<file path="config.mk">
export PLATFORM = ihp-sg13g2
export DESIGN_NAME = mux_scan_nto1
export DESIGN_NICKNAME = d
export VERILOG_FILES = /design/src/rtl/mux_scan_nto1.sv
export SDC_FILE = /design/constraint.sdc
export NUM_CORES = 1
export LEC_CHECK = 0
export ABC_AREA = 0
export ABC_CLOCK_PERIOD_IN_PS = 1350
export BUFFER_PORTS_ARGS = -buffer_cell sg13g2_buf_4
export CAP_MARGIN = 40
export CORE_MARGIN = 20
export CORE_UTILIZATION = 56
export CTS_CLUSTER_DIAMETER = 120
export CTS_CLUSTER_SIZE = 5
export DETAILED_ROUTE_END_ITERATION = 16
export GPL_ROUTABILITY_DRIVEN = 0
export HOLD_SLACK_MARGIN = 0.02
export PLACE_DENSITY = 0.82
export SLEW_MARGIN = 10
export SYNTH_ARGS = -nofsm -noshare
export SYNTH_HDL_FRONTEND = slang
export SYNTH_SLANG_ARGS = --single-unit
</file>
<file path="constraint.sdc">
create_clock -name i_clk -period 1.35 [get_ports i_clk]
set_input_delay 0.135 -clock i_clk [delete_from_list [all_inputs] [get_ports i_clk]]
set_output_delay 0.135 -clock i_clk [all_outputs]
set_load 0.01 [all_outputs]
</file>
<file path="src/rtl/mux_scan_nto1.sv">
`default_nettype none
// ============================================================================
// Module      : mux_scan_nto1
// Description : N-to-1 registered channel mux with manual select and a
//               dwell-timed automatic scan over enabled channels. Define
//               MUX_SCAN_LOOP_EN to make the scan wrap continuously.
// Revision    : 1.0 - initial release
// ============================================================================
module mux_scan_nto1 #(
    parameter int SEL_W  = 2,
    parameter int DATA_W = 8,
    parameter int DWELL  = 16
) (
    input  logic                         i_clk,
    input  logic                         i_rst_n,
    input  logic [(2**SEL_W)*DATA_W-1:0] i_data,
    input  logic                         i_mode,
    input  logic [SEL_W-1:0]             i_sel,
    input  logic [(2**SEL_W)-1:0]        i_ch_en,
    input  logic                         i_start,
    output logic [DATA_W-1:0]            o_data,
    output logic [SEL_W-1:0]             o_ch,
    output logic                         o_valid,
    output logic                         o_scan_done
);

    localparam int               CH_NUM     = 2**SEL_W;
    localparam int               CNT_W      = 16;
    localparam logic [CNT_W-1:0] DWELL_LAST = CNT_W'(DWELL - 1);

    typedef enum logic [1:0] {
        S_IDLE   = 2'd0,
        S_MANUAL = 2'd1,
        S_SCAN   = 2'd2
    } state_t;

    state_t              state_q, state_d;
    logic [DATA_W-1:0]   data_q, data_d;
    logic [SEL_W-1:0]    ch_q, ch_d;
    logic                valid_q, valid_d;
    logic                done_q, done_d;
    logic [SEL_W-1:0]    ptr_q, ptr_d;
    logic [CNT_W-1:0]    cnt_q, cnt_d;
    logic                empty_q, empty_d;
    logic                wrap_q, wrap_d;

    logic [DATA_W-1:0]   w_ch_data [CH_NUM];
    logic                w_low_found;
    logic [SEL_W-1:0]    w_low_idx;
    logic                w_next_found;
    logic [SEL_W-1:0]    w_next_idx;

    generate
        for (genvar g = 0; g < CH_NUM; g++) begin : g_unpack
            assign w_ch_data[g] = i_data[g*DATA_W +: DATA_W];
        end
    endgenerate

    // Descending search so the lowest qualifying index is the one kept.
    always_comb begin
        w_low_found  = 1'b0;
        w_low_idx    = '0;
        w_next_found = 1'b0;
        w_next_idx   = '0;
        for (int k = CH_NUM - 1; k >= 0; k--) begin
            if (i_ch_en[k]) begin
                w_low_found = 1'b1;
                w_low_idx   = SEL_W'(k);
            end
            if (i_ch_en[k] && (SEL_W'(k) > ptr_q)) begin
                w_next_found = 1'b1;
                w_next_idx   = SEL_W'(k);
            end
        end
    end

    always_comb begin
        state_d = state_q;
        data_d  = data_q;
        ch_d    = ch_q;
        valid_d = valid_q;
        done_d  = 1'b0;
        ptr_d   = ptr_q;
        cnt_d   = cnt_q;
        empty_d = empty_q;
        wrap_d  = wrap_q;

        case (state_q)
            S_IDLE: begin
                valid_d = 1'b0;
                if (!i_mode) begin
                    state_d = S_MANUAL;
                end else if (i_start) begin
                    state_d = S_SCAN;
                    ptr_d   = w_low_idx;
                    cnt_d   = '0;
                    empty_d = !w_low_found;
                    wrap_d  = 1'b0;
                end
            end

            S_MANUAL: begin
                if (i_mode) begin
                    state_d = S_IDLE;
                    valid_d = 1'b0;
                end else begin
                    data_d  = w_ch_data[i_sel];
                    ch_d    = i_sel;
                    valid_d = i_ch_en[i_sel];
                end
            end

            S_SCAN: begin
                if (!i_mode) begin
                    state_d = S_IDLE;
                    valid_d = 1'b0;
                    cnt_d   = '0;
                end else if (empty_q) begin
                    // Nothing left to show: either the pass ended or no channel was enabled.
`ifdef MUX_SCAN_LOOP_EN
                    done_d  = 1'b1;
                    valid_d = 1'b0;
                    ptr_d   = w_low_idx;
                    cnt_d   = '0;
                    empty_d = !w_low_found;
`else
                    done_d  = 1'b1;
                    valid_d = 1'b0;
                    state_d = S_IDLE;
`endif
                end else begin
                    data_d  = w_ch_data[ptr_q];
                    ch_d    = ptr_q;
                    valid_d = 1'b1;
                    done_d  = wrap_q;
                    wrap_d  = 1'b0;
                    if (cnt_q == DWELL_LAST) begin
                        cnt_d = '0;
                        if (w_next_found) begin
                            ptr_d = w_next_idx;
                        end else begin
`ifdef MUX_SCAN_LOOP_EN
                            ptr_d = w_low_idx;
                            if (w_low_found) begin
                                wrap_d = 1'b1;
                            end else begin
                                empty_d = 1'b1;
                            end
`else
                            empty_d = 1'b1;
`endif
                        end
                    end else begin
                        cnt_d = cnt_q + 1'b1;
                    end
                end
            end

            default: begin
                state_d = S_IDLE;
                valid_d = 1'b0;
            end
        endcase
    end

    always_ff @(posedge i_clk or negedge i_rst_n) begin
        if (!i_rst_n) begin
            state_q <= S_IDLE;
            data_q  <= '0;
            ch_q    <= '0;
            valid_q <= 1'b0;
            done_q  <= 1'b0;
            ptr_q   <= '0;
            cnt_q   <= '0;
            empty_q <= 1'b0;
            wrap_q  <= 1'b0;
        end else begin
            state_q <= state_d;
            data_q  <= data_d;
            ch_q    <= ch_d;
            valid_q <= valid_d;
            done_q  <= done_d;
            ptr_q   <= ptr_d;
            cnt_q   <= cnt_d;
            empty_q <= empty_d;
            wrap_q  <= wrap_d;
        end
    end

    assign o_data      = data_q;
    assign o_ch        = ch_q;
    assign o_valid     = valid_q;
    assign o_scan_done = done_q;

endmodule
`default_nettype wire

</file>
## Yosys cells after proc, flatten, opt, wreduce, memory -nomap -nowiden

Index checks and enable logic that the tools add are counted.

- Memories: 0
- Bits in read-only memories: 0
- Bits in latches: 0
- Bits in writable memories: 0
- Bits of input ports: 42
- Output and inout port bits: 12
- Bits in registers: 34
- Word-level logic and storage cells: 113

- Add/subtract/negate cells: 1
- Divide/modulo/power cells: 0
- Bitwise gates (word level): 2
- Shift-type cells: 0
- Muxes and demuxes: 68
- Magnitude comparators: 6
- $mul: 0
- Reduce and logical (&&, ||, !) cells: 13
- Equal/unequal tests: 14

Operators by type and width:

| kind | number |
|---|---|
| $mux 16 | 5 |
| $mux 8 | 7 |
| $mux 2 | 21 |
| $bmux 8 s2 | 2 |
| $pmux 16 s2 | 1 |
| $mux 1 | 24 |
| $add 16x1->16 const B | 1 |
| $eq 16x4->1 const B | 1 |
| $ne 2x2->1 const B | 8 |
| $pmux 8 s2 | 1 |
| $reduce_and 4->1 | 3 |
| $ne 3x3->1 const B | 3 |
| $pmux 2 s2 | 2 |
| $reduce_and 7->1 | 1 |
| $ge 3x3->1 const B | 2 |
| $not 2->3 | 2 |
| $pmux 1 s2 | 3 |
| $pmux 2 s3 | 1 |
| $reduce_and 5->1 | 1 |
| $gt 2x2->1 const A | 2 |
| $reduce_bool 2->1 | 2 |
| $logic_and 1x1->1 | 3 |
| $lt 2x3->1 const B | 1 |
| $reduce_and 3->1 | 1 |
| other kinds (6) | 6 |

## Depth between registers and ports, before layout

Gate-level depths: netlist of run 1.

- Depth in word-level cells: 10
- Gate-level depth with buffers: 8
- Gate-level depth less buffers: 5

## Least setup slack after synthesis of run 1

OpenSTA, ideal clock, no wires.

- Kind: flip-flop to flip-flop
- From: reg cnt_q[0]
- To: reg ptr_q[0]
- Buffers on the path: 0
- Setup time: 130 ps
- Setup slack: 316 ps
- Data required time: 1220 ps
- Clock period less this slack: 1034 ps
- Data arrival time: 904 ps
- Stages on the path, launching flop included: 6
- Cell sequence: dfrbpq_1 -> and4_1 -> nand4_1 -> a221oi_1 -> o21ai_1 -> o21ai_1

- Word-level cells in the longest chain between the ends: 3

RTL lines:

| item | line | text |
|---|---|---|
| start, declared | 43 | `logic [CNT_W-1:0] cnt_q, cnt_d;` |
| start signal, assigned | 184 | `cnt_q <= cnt_d;` |
| $eq 16x4->1 | 137 | `if (cnt_q == DWELL_LAST) begin` |
| $ne 2x2->1 (no line) | - |  |
| $reduce_and 7->1 (no line) | - |  |
| end signal, assigned | 183 | `ptr_q <= ptr_d;` |
| end, declared | 42 | `logic [SEL_W-1:0] ptr_q, ptr_d;` |

No other way between the ends.
A chain may end at the register's enable or synchronous reset.

## Final worst setup path of run 1

- From: reg state_q[1]
- To: reg data_q[1], in the netlist o_data[1]

- Word-level cells in the longest chain between the ends: 3
- Elaborated cells between the ends (all ways): 8
- Classes of those cells: 5 x eq/ne; 1 x mux; 2 x reduce/logical

RTL lines:

| item | line | text |
|---|---|---|
| start, declared | 37 | `state_t state_q, state_d;` |
| start signal, assigned | 178 | `state_q <= state_d;` |
| $eq 2x2->1 / $eq 2x1->1 (equally long branches) | 88 | `case (state_q)` |
| $ne 2x2->1 (no line) / $reduce_bool 2->1 (equally long branches) | - |  |
| $reduce_and 4->1 (no line) | - |  |
| end signal, assigned | 179 | `data_q <= data_d;` |
| end, declared | 38 | `logic [DATA_W-1:0] data_q, data_d;` |

Several ways; a longest one is shown, not always the timed one.

==> results of run 1 <==
## sequential cells by signal, summed over array words and instances (netlist names)
| signal | cells |
|---|---|
| cnt_q | 16 |
| empty_q | 1 |
| o_ch | 2 |
| o_data | 8 |
| o_scan_done | 1 |
| o_valid | 1 |
| ptr_q | 2 |
| state_q | 2 |
## cells in the final DEF (no fill, tap or decap), types with 7 or more instances in the layout
cell,netlist,final
a21oi_1,21,21
o21ai_1,17,17
xnor2_1,14,14
nor4_1,12,12
mux4_1,15,15
inv_1,7,14
nor2b_1,7,7
and2_1,11,11
nor2_1,27,27
buf_4,2,62
dfrbpq_1,33,33
nand3_1,8,8
nor3_1,7,7
buf_1,9,20
nand2_1,16,16
## Yosys cell counts, drive strengths merged
cell type,count
dfrbpq,33
nor2,27
a21oi,21
buf,17
nand2,17
o21ai,17
mux4,15
nor4,14
xnor2,14
and2,11
nand3,8
nor2b,8
inv,7
nor3,7
mux2,5
nand2b,5
nand4,5
and3,3
a221oi,2
and4,2
or2,2
nand3b,1
## cell type report
cell class,instances,area (um2),area share [%]
clock inverter,7,38.1,0.758
timing repair buffer,78,960,19.1
clock buffer,9,131,2.60
sequential,33,1620,32.1
multi-input combinational,184,2250,44.7
inverter,7,38.1,0.758
## power groups by stage
stage	Clock, mW	Combinational, mW	Sequential [mW]
floorplan	0	0.355	1.53
global placement	0	0.582	1.54
detailed placement	0	0.590	1.55
CTS	0.520	0.596	1.53
global route	0.560	0.635	1.54
finish	0.514	0.592	1.53
## through the flow
| stage | utilization, % | instances |
|---|---|---|
| final | 74.6 | 318 |
| after detailed placement | 72.1 | 302 |
| after global routing | 74.6 | 318 |
| after CTS | 74.6 | 318 |
| after global placement | 72.1 | 302 |
| after floorplan | - | 241 |
## kinds of logic after synthesis
| family | after synthesis | synth area share, % |
|---|---|---|
| AOI/OAI and AO/OA | 40 | 9.20 |
| xor gates and xnor gates | 14 | 5.00 |
| buffers and inverters | 24 | 4.96 |
| DFF | 33 | 39.8 |
| muxes | 20 | 16.3 |
| and+or+nand+nor | 110 | 24.8 |
## worst min-delay path by stage
| stage | to | slack (ps) | depth (start not counted) |
|---|---|---|---|
| after floorplan | cnt_q[0]$_DFFE_PN0P_ | 230 | 0 |
| after global placement | o_data[2]$_DFFE_PN0P_ | 300 | 2 |
| after detailed placement | o_data[4]$_DFFE_PN0P_ | 300 | 2 |
| after CTS | o_scan_done$_DFF_PN0_ | 70 | 2 |
| after global routing | o_scan_done$_DFF_PN0_ | 60 | 2 |
| final | o_scan_done$_DFF_PN0_ | 70 | 2 |
## metal layers
layer,share of wire (%),vias to the layer above,global-route usage (%)
Metal5,0,-,0
Metal4,3.9,0,0
Metal3,39,46,10.6
Metal2,57,925,21.8
Metal1,-,1061,-
==> reports/qor.csv, run 1 <==
stage;metric;value;unit
worst_setup_path;crit_fanout;8;
worst_setup_path;rrSetupSlack;120;ps
global_route;track_usage;7.72;%
floorplan;dieWidth;125;um
floorplan;rows;21;
global_route;grt_max_degree;9;
worst_setup_path;startpoint;state_q[1]$_DFFE_PN0P_;
synthesis;ys_types;28;
detailed_routing;drt_iter0_drc;97;
flow_run;maxCapViolations;0;
cts;cts_sinks;33;
timing;finalHoldWorstSlack;73.8;ps
worst_setup_path;crit_family;simple AND/OR/NAND/NOR gates;
floorplan;die_height;125;um
hold_path;hp-start;i_mode;
synthesis;netlist.area_leader.share;39.8;%
floorplan;io_pins;54;
synthesis;synthTopCellsByArea;dfrbpq_1 (40%), mux4_1 (14%), xnor2_1 (5.0%);
worst_setup_path;worstPathRequired;1450;ps
detailed_routing;vias_per_cell;6.39;
timing;setup_viol;0;
timing;slew-limit-headroom;86.7;%
global_route;grt_first_pass_wirelength;13500;um
cts;clkLatencyLatePin;220;ps
cts;cts_max_level;3;
final_layout;syn_to_final_growth;23.8;%
worst_setup_path;path_cells;buf_1 -> nor2b_1 -> nand2_1 -> nand2_2 -> buf_1 -> nor2_1 -> a21oi_1;
synthesis;synthesis.nets;283;
final_layout;diodes;0;
pwr;p_int;2.07;mW
place;hpwlAfterDp;6720;um
timing;finalHoldViolCount;0;
detailed_routing;metal3WireLength;3370;um
pwr;comb_power_share;22.5;%
pwr;swShare;21.6;%
timing;finalCritPeriodShare;91.2;%
worst_setup_path;crit_top_cell;buf_1;
worst_setup_path;ff2ff_path_depth;7;
timing;fin_tns_setup;0;ps
cts;clk_pin_slew;40;ps
worst_setup_path;crit_end;o_data[1]$_DFFE_PN0P_;
cts;cts_resized;0;
detailed_routing;vias;2032;
detailed_routing;drt-wirelength-per-cell;27.1;um
timing;worstMarginPinSlew;334;ps
cts;post-cts-setup-buffers;0;
synthesis;synth_seq_cells;33;
floorplan;nWellTaps;0;
timing;rsz0062_at_grt;no;
synthesis;synth_top_area_cell;dfrbpq_1;
worst_setup_path;crit_buf_inv;2;
synthesis;synth_area;4060;um2
final_layout;final_area;5030;um2
worst_setup_path;timing.rr.start;state_q[1]$_DFFE_PN0P_;
detailed_routing;antenna_left;0;
cts;cts_made_buffers;9;
pwr;p_sw;0.569;mW
timing;drv_fanout;0;
place;postPlaceCellArea;4860;um2
global_route;grt-ovfl-total;0;
synthesis;seq_area_frac_synth;39.8;%
status;status;completed;
pwr;peakVddDrop;3860;uV
place;dp_slack;169;ps
floorplan;initial_core_util;60.3;%
place;port_buffers;53;
worst_setup_path;r2r-end;o_data[1]$_DFFE_PN0P_;
global_route;antenna_found_initial;0;
cts;cts_hold_buf;0;
cts;root_buffer;buf_4;
worst_setup_path;crit_slowest_cell;dfrbpq_1;
cts;cts_tree;done;
pwr;power_density;524;nW/um2
timing;min_period;1230;ps
detailed_routing;drcViolationCount;0;
final_layout;nets;355;
final_layout;drive_above_1_share;22.3;%
synthesis;syn_inst;241;
worst_setup_path;cp.depth;7;
synthesis;yosys_warnings;1;
worst_setup_path;arrival;1330;ps
worst_setup_path;critPathKind;reg2reg;
final_layout;num-fill-cells;302;
timing;slew_violations;0;
timing;setup_slack;119;ps
pwr;p_leak;141;nW
pwr;clock_power_share;19.5;%
cts;clockBufferDepth;2;
worst_setup_path;crit_path_end_kind;flop;
worst_setup_path;cp_slowest_stage_delay;220;ps
detailed_routing;drtPass1Iterations;4;
timing;max_freq;0.812;GHz
pwr;pwr-share-seq;58.0;%
timing;clock-skew-final;4.07;ps
synthesis;avgSynthCellArea;16.9;um2
detailed_routing;wl_metal4;335;um
floorplan;die_area;15700;um2
floorplan;core;6740;um2
pwr;p_total;2.64;mW
global_route;grt_pass1_vias;2081;
detailed_routing;wl_metal2;4900;um
hold_path;hp-class;in2reg;
detailed_routing;wirelength;8610;um
worst_setup_path;start_kind;flop;
(Power assumes the default switching activity.)
==> inputs of run 2 (changes only) <==
--- a/config.mk
+++ b/config.mk
@@ -17,6 +17,7 @@
 export GPL_ROUTABILITY_DRIVEN = 0
 export HOLD_SLACK_MARGIN = 0.02
 export PLACE_DENSITY = 0.82
+export RECOVER_POWER = 50
 export SLEW_MARGIN = 10
 export SYNTH_ARGS = -nofsm -noshare
 export SYNTH_HDL_FRONTEND = slang
==> reports/qor.csv, run 2 (synthesis results as in run 1) <==
stage;metric;value;unit;change
cts;clkLatencyLatePin;220;ps;about the same
cts;clockBufferDepth;2;;unchanged
pwr;p_total;2.64;mW;about the same
final_layout;drive_above_1_share;20.8;%;was 22.3%
place;hpwlAfterDp;6720;um;unchanged
worst_setup_path;crit_top_cell;buf_1;;unchanged
cts;cts_max_level;3;;unchanged
timing;drv_fanout;0;;unchanged
floorplan;io_pins;54;;unchanged
cts;post-cts-setup-buffers;0;;unchanged
detailed_routing;antenna_left;0;;unchanged
detailed_routing;drt_iter0_drc;98;;was 97
timing;finalHoldViolCount;0;;unchanged
detailed_routing;wl_metal4;277;um;was 335 um
floorplan;die_area;15700;um2;unchanged
hold_path;hp-class;in2reg;;unchanged
worst_setup_path;critPathKind;reg2reg;;unchanged
pwr;peakVddDrop;3860;uV;about the same
final_layout;largest-register;cnt_q;;unchanged
global_route;grt_pass1_vias;2081;;unchanged
floorplan;core;6740;um2;unchanged
global_route;metal2_usage;21.8;%;unchanged
global_route;top_usage_layer;Metal2;;unchanged
timing;clock-skew-final;3.70;ps;was 4.07 ps
floorplan;die_height;125;um;unchanged
final_layout;diodes;0;;unchanged
place;port_buffers;53;;unchanged
worst_setup_path;crit_slowest_cell;dfrbpq_1;;unchanged
final_layout;largest_register_ffs;16;;unchanged
global_route;grt.metal3_usage;10.6;%;unchanged
detailed_routing;drt-wirelength-per-cell;27.0;um;was 27.1 um
cts;root_buffer;buf_4;;unchanged
floorplan;rows;21;;unchanged
timing;worstMarginPinSlew;334;ps;about the same
detailed_routing;vias_per_cell;6.38;;was 6.39
global_route;grt_max_degree;9;;unchanged
global_route;grt-ovfl-total;0;;unchanged
detailed_routing;vias;2030;;was 2032
floorplan;initial_core_util;60.3;%;unchanged
timing;finalHoldWorstSlack;74.1;ps;was 73.8 ps
timing;min_period;1240;ps;was 1230 ps
global_route;track_usage;7.72;%;unchanged
flow_run;maxCapViolations;0;;unchanged
pwr;p_leak;141;nW;about the same
cts;cts_made_buffers;9;;unchanged
floorplan;nWellTaps;0;;unchanged
worst_setup_path;arrival;1340;ps;was 1330 ps
final_layout;final_common_cell;buf_4;;unchanged
final_layout;syn_to_final_growth;23.4;%;was 23.8%
detailed_routing;wl_metal2;4960;um;was 4900 um
detailed_routing;wirelength;8600;um;was 8610 um
cts;cts_hold_buf;0;;unchanged
floorplan;dieWidth;125;um;unchanged
timing;fin_tns_setup;0;ps;unchanged
timing;rsz0062_at_grt;no;;unchanged
cts;clk_pin_slew;40;ps;about the same
cts;cts_sinks;33;;unchanged
detailed_routing;drcViolationCount;0;;unchanged
pwr;power_density;526;nW/um2;was 524 nW/um2
timing;setup_viol;0;;unchanged
global_route;grt.metal4_usage;0;%;unchanged
status;status;completed;;unchanged
detailed_routing;drtPass1Iterations;4;;unchanged
timing;finalCritPeriodShare;91.5;%;was 91.2%
cts;cts_tree;done;;unchanged
worst_setup_path;start_kind;flop;;unchanged
cts;cts_resized;0;;unchanged
worst_setup_path;crit_path_end_kind;flop;;unchanged
final_layout;nets;355;;unchanged
global_route;grt_first_pass_wirelength;13500;um;unchanged
worst_setup_path;cp_slowest_stage_delay;220;ps;about the same
detailed_routing;metal3WireLength;3360;um;was 3370 um
global_route;antenna_found_initial;0;;unchanged
worst_setup_path;crit_buf_inv;2;;unchanged
worst_setup_path;crit_family;simple AND/OR/NAND/NOR gates;;unchanged
timing;max_freq;0.810;GHz;was 0.812 GHz
worst_setup_path;path_cells;buf_1 -> nor2b_1 -> nand2_1 -> nand2_2 -> buf_1 -> nor2_1 -> a21oi_1;;unchanged
final_layout;final_cell_mix;buf_4 (57), dfrbpq_1 (33), nor2_1 (27), buf_1 (22), a21oi_1 (21);;was buf_4 (62), dfrbpq_1 (33), nor2_1 (27), a21oi_1 (21), buf_1 (20)
timing;slew_violations;0;;unchanged
worst_setup_path;crit_fanout;8;;unchanged
final_layout;num-fill-cells;304;;was 302
worst_setup_path;worstPathRequired;1450;ps;about the same
timing;slew-limit-headroom;86.7;%;about the same
-- run 2: cell types whose count changed in the layout (fill, tap and decap cells not counted) --
cell           delta
dlygate4sd2_1     +3
buf_1             +2
buf_4             -5
-- run 2: cell type report --
| class | count | area, um2 | share of cell area [%] |
|---|---|---|---|
| flip-flops and latches | 33 | 1620 | 32.2 |
| inverters | 7 | 38.1 | 0.760 |
| multi-input cells | 184 | 2250 | 44.8 |
| clock buffers | 9 | 131 | 2.60 |
| repair buffers | 78 | 945 | 18.8 |
| clock inverters | 7 | 38.1 | 0.760 |
-- run 2: per-layer routing --
metal	part of all wire, %	up-vias
Metal1	-	1062
Metal2	58	924
Metal3	39	44
Metal4	3.2	0
Metal5	0	-
-- run 2: worst reg2reg max path: stages, from the launching register on --
cell and delay [ps]:
dfrbpq_1 220, buf_1 180, nor2b_1 160, nand2_1 100, nand2_2 120, buf_1 180
nor2_1 80, a21oi_1 70
-- run 2: report_power, final --
part           internal (mW)  switching, mW
Combinational          0.347          0.242
Sequential              1.46         0.0724
Clock                  0.260          0.258
-- run 2: path summary, 6_finish.rpt --
kind,startpoint,endpoint,slack [ps],cells after the start
max,state_q[1]$_DFFE_PN0P_,o_data[3]$_DFFE_PN0P_,110,7
min,i_mode,o_scan_done$_DFF_PN0_,70,2
max reg2reg,state_q[1]$_DFFE_PN0P_,o_data[3]$_DFFE_PN0P_,110,7
min reg2reg,o_data[6]$_DFFE_PN0P_,o_data[6]$_DFFE_PN0P_,300,2
max in group asynchronous,i_rst_n,cnt_q[7]$_DFFE_PN0P_,870,2
min in group asynchronous,i_rst_n,o_data[3]$_DFFE_PN0P_,180,1
-- run 2: metrics by stage --
stage | util (%) | worst slack, ps | std cells | area [um2]
finish | 74.4 | 115 | 318 | 5020
global route | 74.4 | 9.00 | 318 | 5020
CTS | 74.6 | 134 | 318 | 5030
detailed placement | 72.1 | 169 | 302 | 4860
global placement | 72.1 | 201 | 302 | 4860
floorplan | - | 316 | 241 | 4060
==> inputs of run 3 (changes only) <==
--- a/config.mk
+++ b/config.mk
@@ -18,6 +18,7 @@
 export HOLD_SLACK_MARGIN = 0.02
 export PLACE_DENSITY = 0.82
 export RECOVER_POWER = 50
+export SETUP_SLACK_MARGIN = 0.15
 export SLEW_MARGIN = 10
 export SYNTH_ARGS = -nofsm -noshare
 export SYNTH_HDL_FRONTEND = slang
==> reports/qor.csv, run 3 (synthesis results as in run 1) <==
stage;metric;value;unit;change
floorplan;nWellTaps;0;;unchanged
detailed_routing;drt-wirelength-per-cell;28.4;um;was 27.0 um
worst_setup_path;start_kind;flop;;unchanged
timing;setup_viol;0;;unchanged
timing;slew_violations;0;;unchanged
flow_run;maxCapViolations;0;;unchanged
timing;finalCritPeriodShare;88.1;%;was 91.5%
final_layout;seq_area;1620;um2;about the same
detailed_routing;vias;2107;;was 2030
timing;drv_fanout;0;;unchanged
pwr;power_density;517;nW/um2;was 526 nW/um2
worst_setup_path;cp_slowest_stage_delay;230;ps;was 220 ps
floorplan;initial_core_util;60.3;%;unchanged
worst_setup_path;critPathKind;reg2reg;;unchanged
worst_setup_path;cp.depth;6;;was 7
floorplan;die_area;15700;um2;unchanged
timing;min_period;1190;ps;was 1240 ps
cts;cts_hold_buf;0;;unchanged
global_route;grt_pass1_vias;2081;;unchanged
worst_setup_path;r2r-end;cnt_q[8]$_DFFE_PN0P_;;was o_data[3]$_DFFE_PN0P_
worst_setup_path;timing.rr.start;empty_q$_DFFE_PN0P_;;was state_q[1]$_DFFE_PN0P_
worst_setup_path;startpoint;empty_q$_DFFE_PN0P_;;was state_q[1]$_DFFE_PN0P_
final_layout;final_cell_mix;buf_4 (59), dfrbpq_1 (32), nor2_1 (27), a21oi_1 (21), buf_1 (21);;was buf_4 (57), dfrbpq_1 (33), nor2_1 (27), buf_1 (22), a21oi_1 (21)
detailed_routing;vias_per_cell;6.54;;was 6.38
hold_path;hp-start;i_mode;;unchanged
worst_setup_path;arrival;1310;ps;was 1340 ps
worst_setup_path;crit_buf_inv;1;;was 2
cts;clkLatencyLatePin;230;ps;was 220 ps
worst_setup_path;crit_end;cnt_q[8]$_DFFE_PN0P_;;was o_data[3]$_DFFE_PN0P_
final_layout;final_common_cell;buf_4;;unchanged
floorplan;core;6740;um2;unchanged
floorplan;dieWidth;125;um;unchanged
pwr;p_total;2.65;mW;was 2.64 mW
timing;max_freq;0.841;GHz;was 0.810 GHz
cts;cts_made_buffers;9;;unchanged
timing;worstMarginPinSlew;237;ps;was 334 ps
detailed_routing;wirelength;9130;um;was 8600 um
detailed_routing;drcViolationCount;0;;unchanged
final_layout;nets;359;;was 355
cts;cts_tree;done;;unchanged
place;port_buffers;53;;unchanged
timing;clock-skew-final;5.29;ps;was 3.70 ps
worst_setup_path;crit_slowest_cell;nor4_1;;was dfrbpq_1
cts;cts_max_level;3;;unchanged
cts;clk_pin_slew;40;ps;about the same
global_route;antenna_found_initial;0;;unchanged
cts;root_buffer;buf_4;;unchanged
final_layout;drive_above_1_share;24.5;%;was 20.8%
final_layout;num-fill-cells;289;;was 304
worst_setup_path;rrSetupSlack;160;ps;was 110 ps
global_route;grt-ovfl-total;0;;unchanged
status;status;completed;;unchanged
timing;rsz0062_at_grt;yes;;was no
place;postPlaceCellArea;4860;um2;unchanged
timing;finalHoldViolCount;0;;unchanged
worst_setup_path;crit_path_end_kind;flop;;unchanged
timing;slew-limit-headroom;90.5;%;was 86.7%
detailed_routing;antenna_left;0;;unchanged
worst_setup_path;path_cells;and2_1 -> mux2_2 -> buf_4 -> nor4_1 -> xnor2_1 -> nor2_1;;was buf_1 -> nor2b_1 -> nand2_1 -> nand2_2 -> buf_1 -> nor2_1 -> a21oi_1
floorplan;die_height;125;um;unchanged
global_route;grt_first_pass_wirelength;13500;um;unchanged
cts;cts_sinks;33;;unchanged
worst_setup_path;worstPathRequired;1470;ps;was 1450 ps
final_layout;largest_register_ffs;16;;unchanged
final_layout;syn_to_final_growth;26.1;%;was 23.4%
worst_setup_path;crit_fanout;8;;unchanged
detailed_routing;drt_iter0_drc;137;;was 98
final_layout;largest-register;cnt_q;;unchanged
global_route;grt_max_degree;9;;unchanged
cts;clockBufferDepth;2;;unchanged
place;hpwlAfterDp;6720;um;unchanged
final_layout;final_area;5130;um2;was 5020 um2
floorplan;rows;21;;unchanged
floorplan;io_pins;54;;unchanged
worst_setup_path;ff2ff_path_depth;6;;was 7
worst_setup_path;crit_family;simple AND/OR/NAND/NOR gates;;unchanged
final_layout;multi_input_area;2310;um2;was 2250 um2
pwr;p_leak;137;nW;was 141 nW
final_layout;diodes;0;;unchanged
hold_path;hp-class;in2reg;;unchanged
pwr;peakVddDrop;4010;uV;was 3860 uV
global_route;track_usage;7.72;%;unchanged
timing;fin_tns_setup;0;ps;unchanged
detailed_routing;drtPass1Iterations;4;;unchanged
[run 3: how the worst min path moves through the flow]
stage                     depth (start not counted)  slack [ps]                     to
after detailed placement                          2         300  o_data[4]$_DFFE_PN0P_
after global routing                              2          60  o_scan_done$_DFF_PN0_
after floorplan                                   0         230   cnt_q[0]$_DFFE_PN0P_
after global placement                            2         300  o_data[2]$_DFFE_PN0P_
final                                             2          70  o_scan_done$_DFF_PN0_
after CTS                                         2          70  o_scan_done$_DFF_PN0_
[run 3: metrics by stage]
step           hold WS (ps)  std cells  util (%)  setup WS, ps
2_1_floorplan           232        241         -           316
3_3_place_gp            296        302      72.1           201
3_5_place_dp            298        302      72.1           169
4_1_cts                66.6        318      74.6           168
5_1_grt                56.0        322      76.0          83.1
6_report               73.1        322      76.0           161
[run 3: timing repair]
item | CTS | global route
setup endpoints to repair | 2 | 20
pin swaps | 0 | 4
gates resized for setup | 1 | 13
setup buffers | 0 | 4
[run 3: cell type report]
| class | count | share of cell area, % |
|---|---|---|
| clock inverter | 7 | 0.743 |
| sequential | 33 | 31.6 |
| timing repair buffer | 82 | 19.4 |
| multi-input combinational | 184 | 45.0 |
| inverter | 7 | 0.743 |
| clock buffer | 9 | 2.55 |
[run 3: report_power, final]
group	total, mW	switching (mW)	internal [mW]
logic	0.599	0.249	0.350
registers	1.53	0.0727	1.46
clock network	0.523	0.263	0.260
total	2.65	0.584	2.07
[run 3: worst reg2reg max path: stages, from the launching register on]
cell and delay, ps:
dfrbpq_1 220, and2_1 100, mux2_2 200, buf_4 140, nor4_1 230, xnor2_1 140, nor2_1 50
[run 3: per-layer routing]
| metal | part of all wire, % | wire [um] | GRT usage (%) | vias to the layer above |
|---|---|---|---|---|
| Metal3 | 38 | 3470 | 10.6 | 61 |
| Metal1 | - | - | - | 1069 |
| Metal5 | 0 | 0 | 0 | - |
| Metal2 | 58 | 5260 | 21.8 | 977 |
| Metal4 | 4.5 | 411 | 0 | 0 |
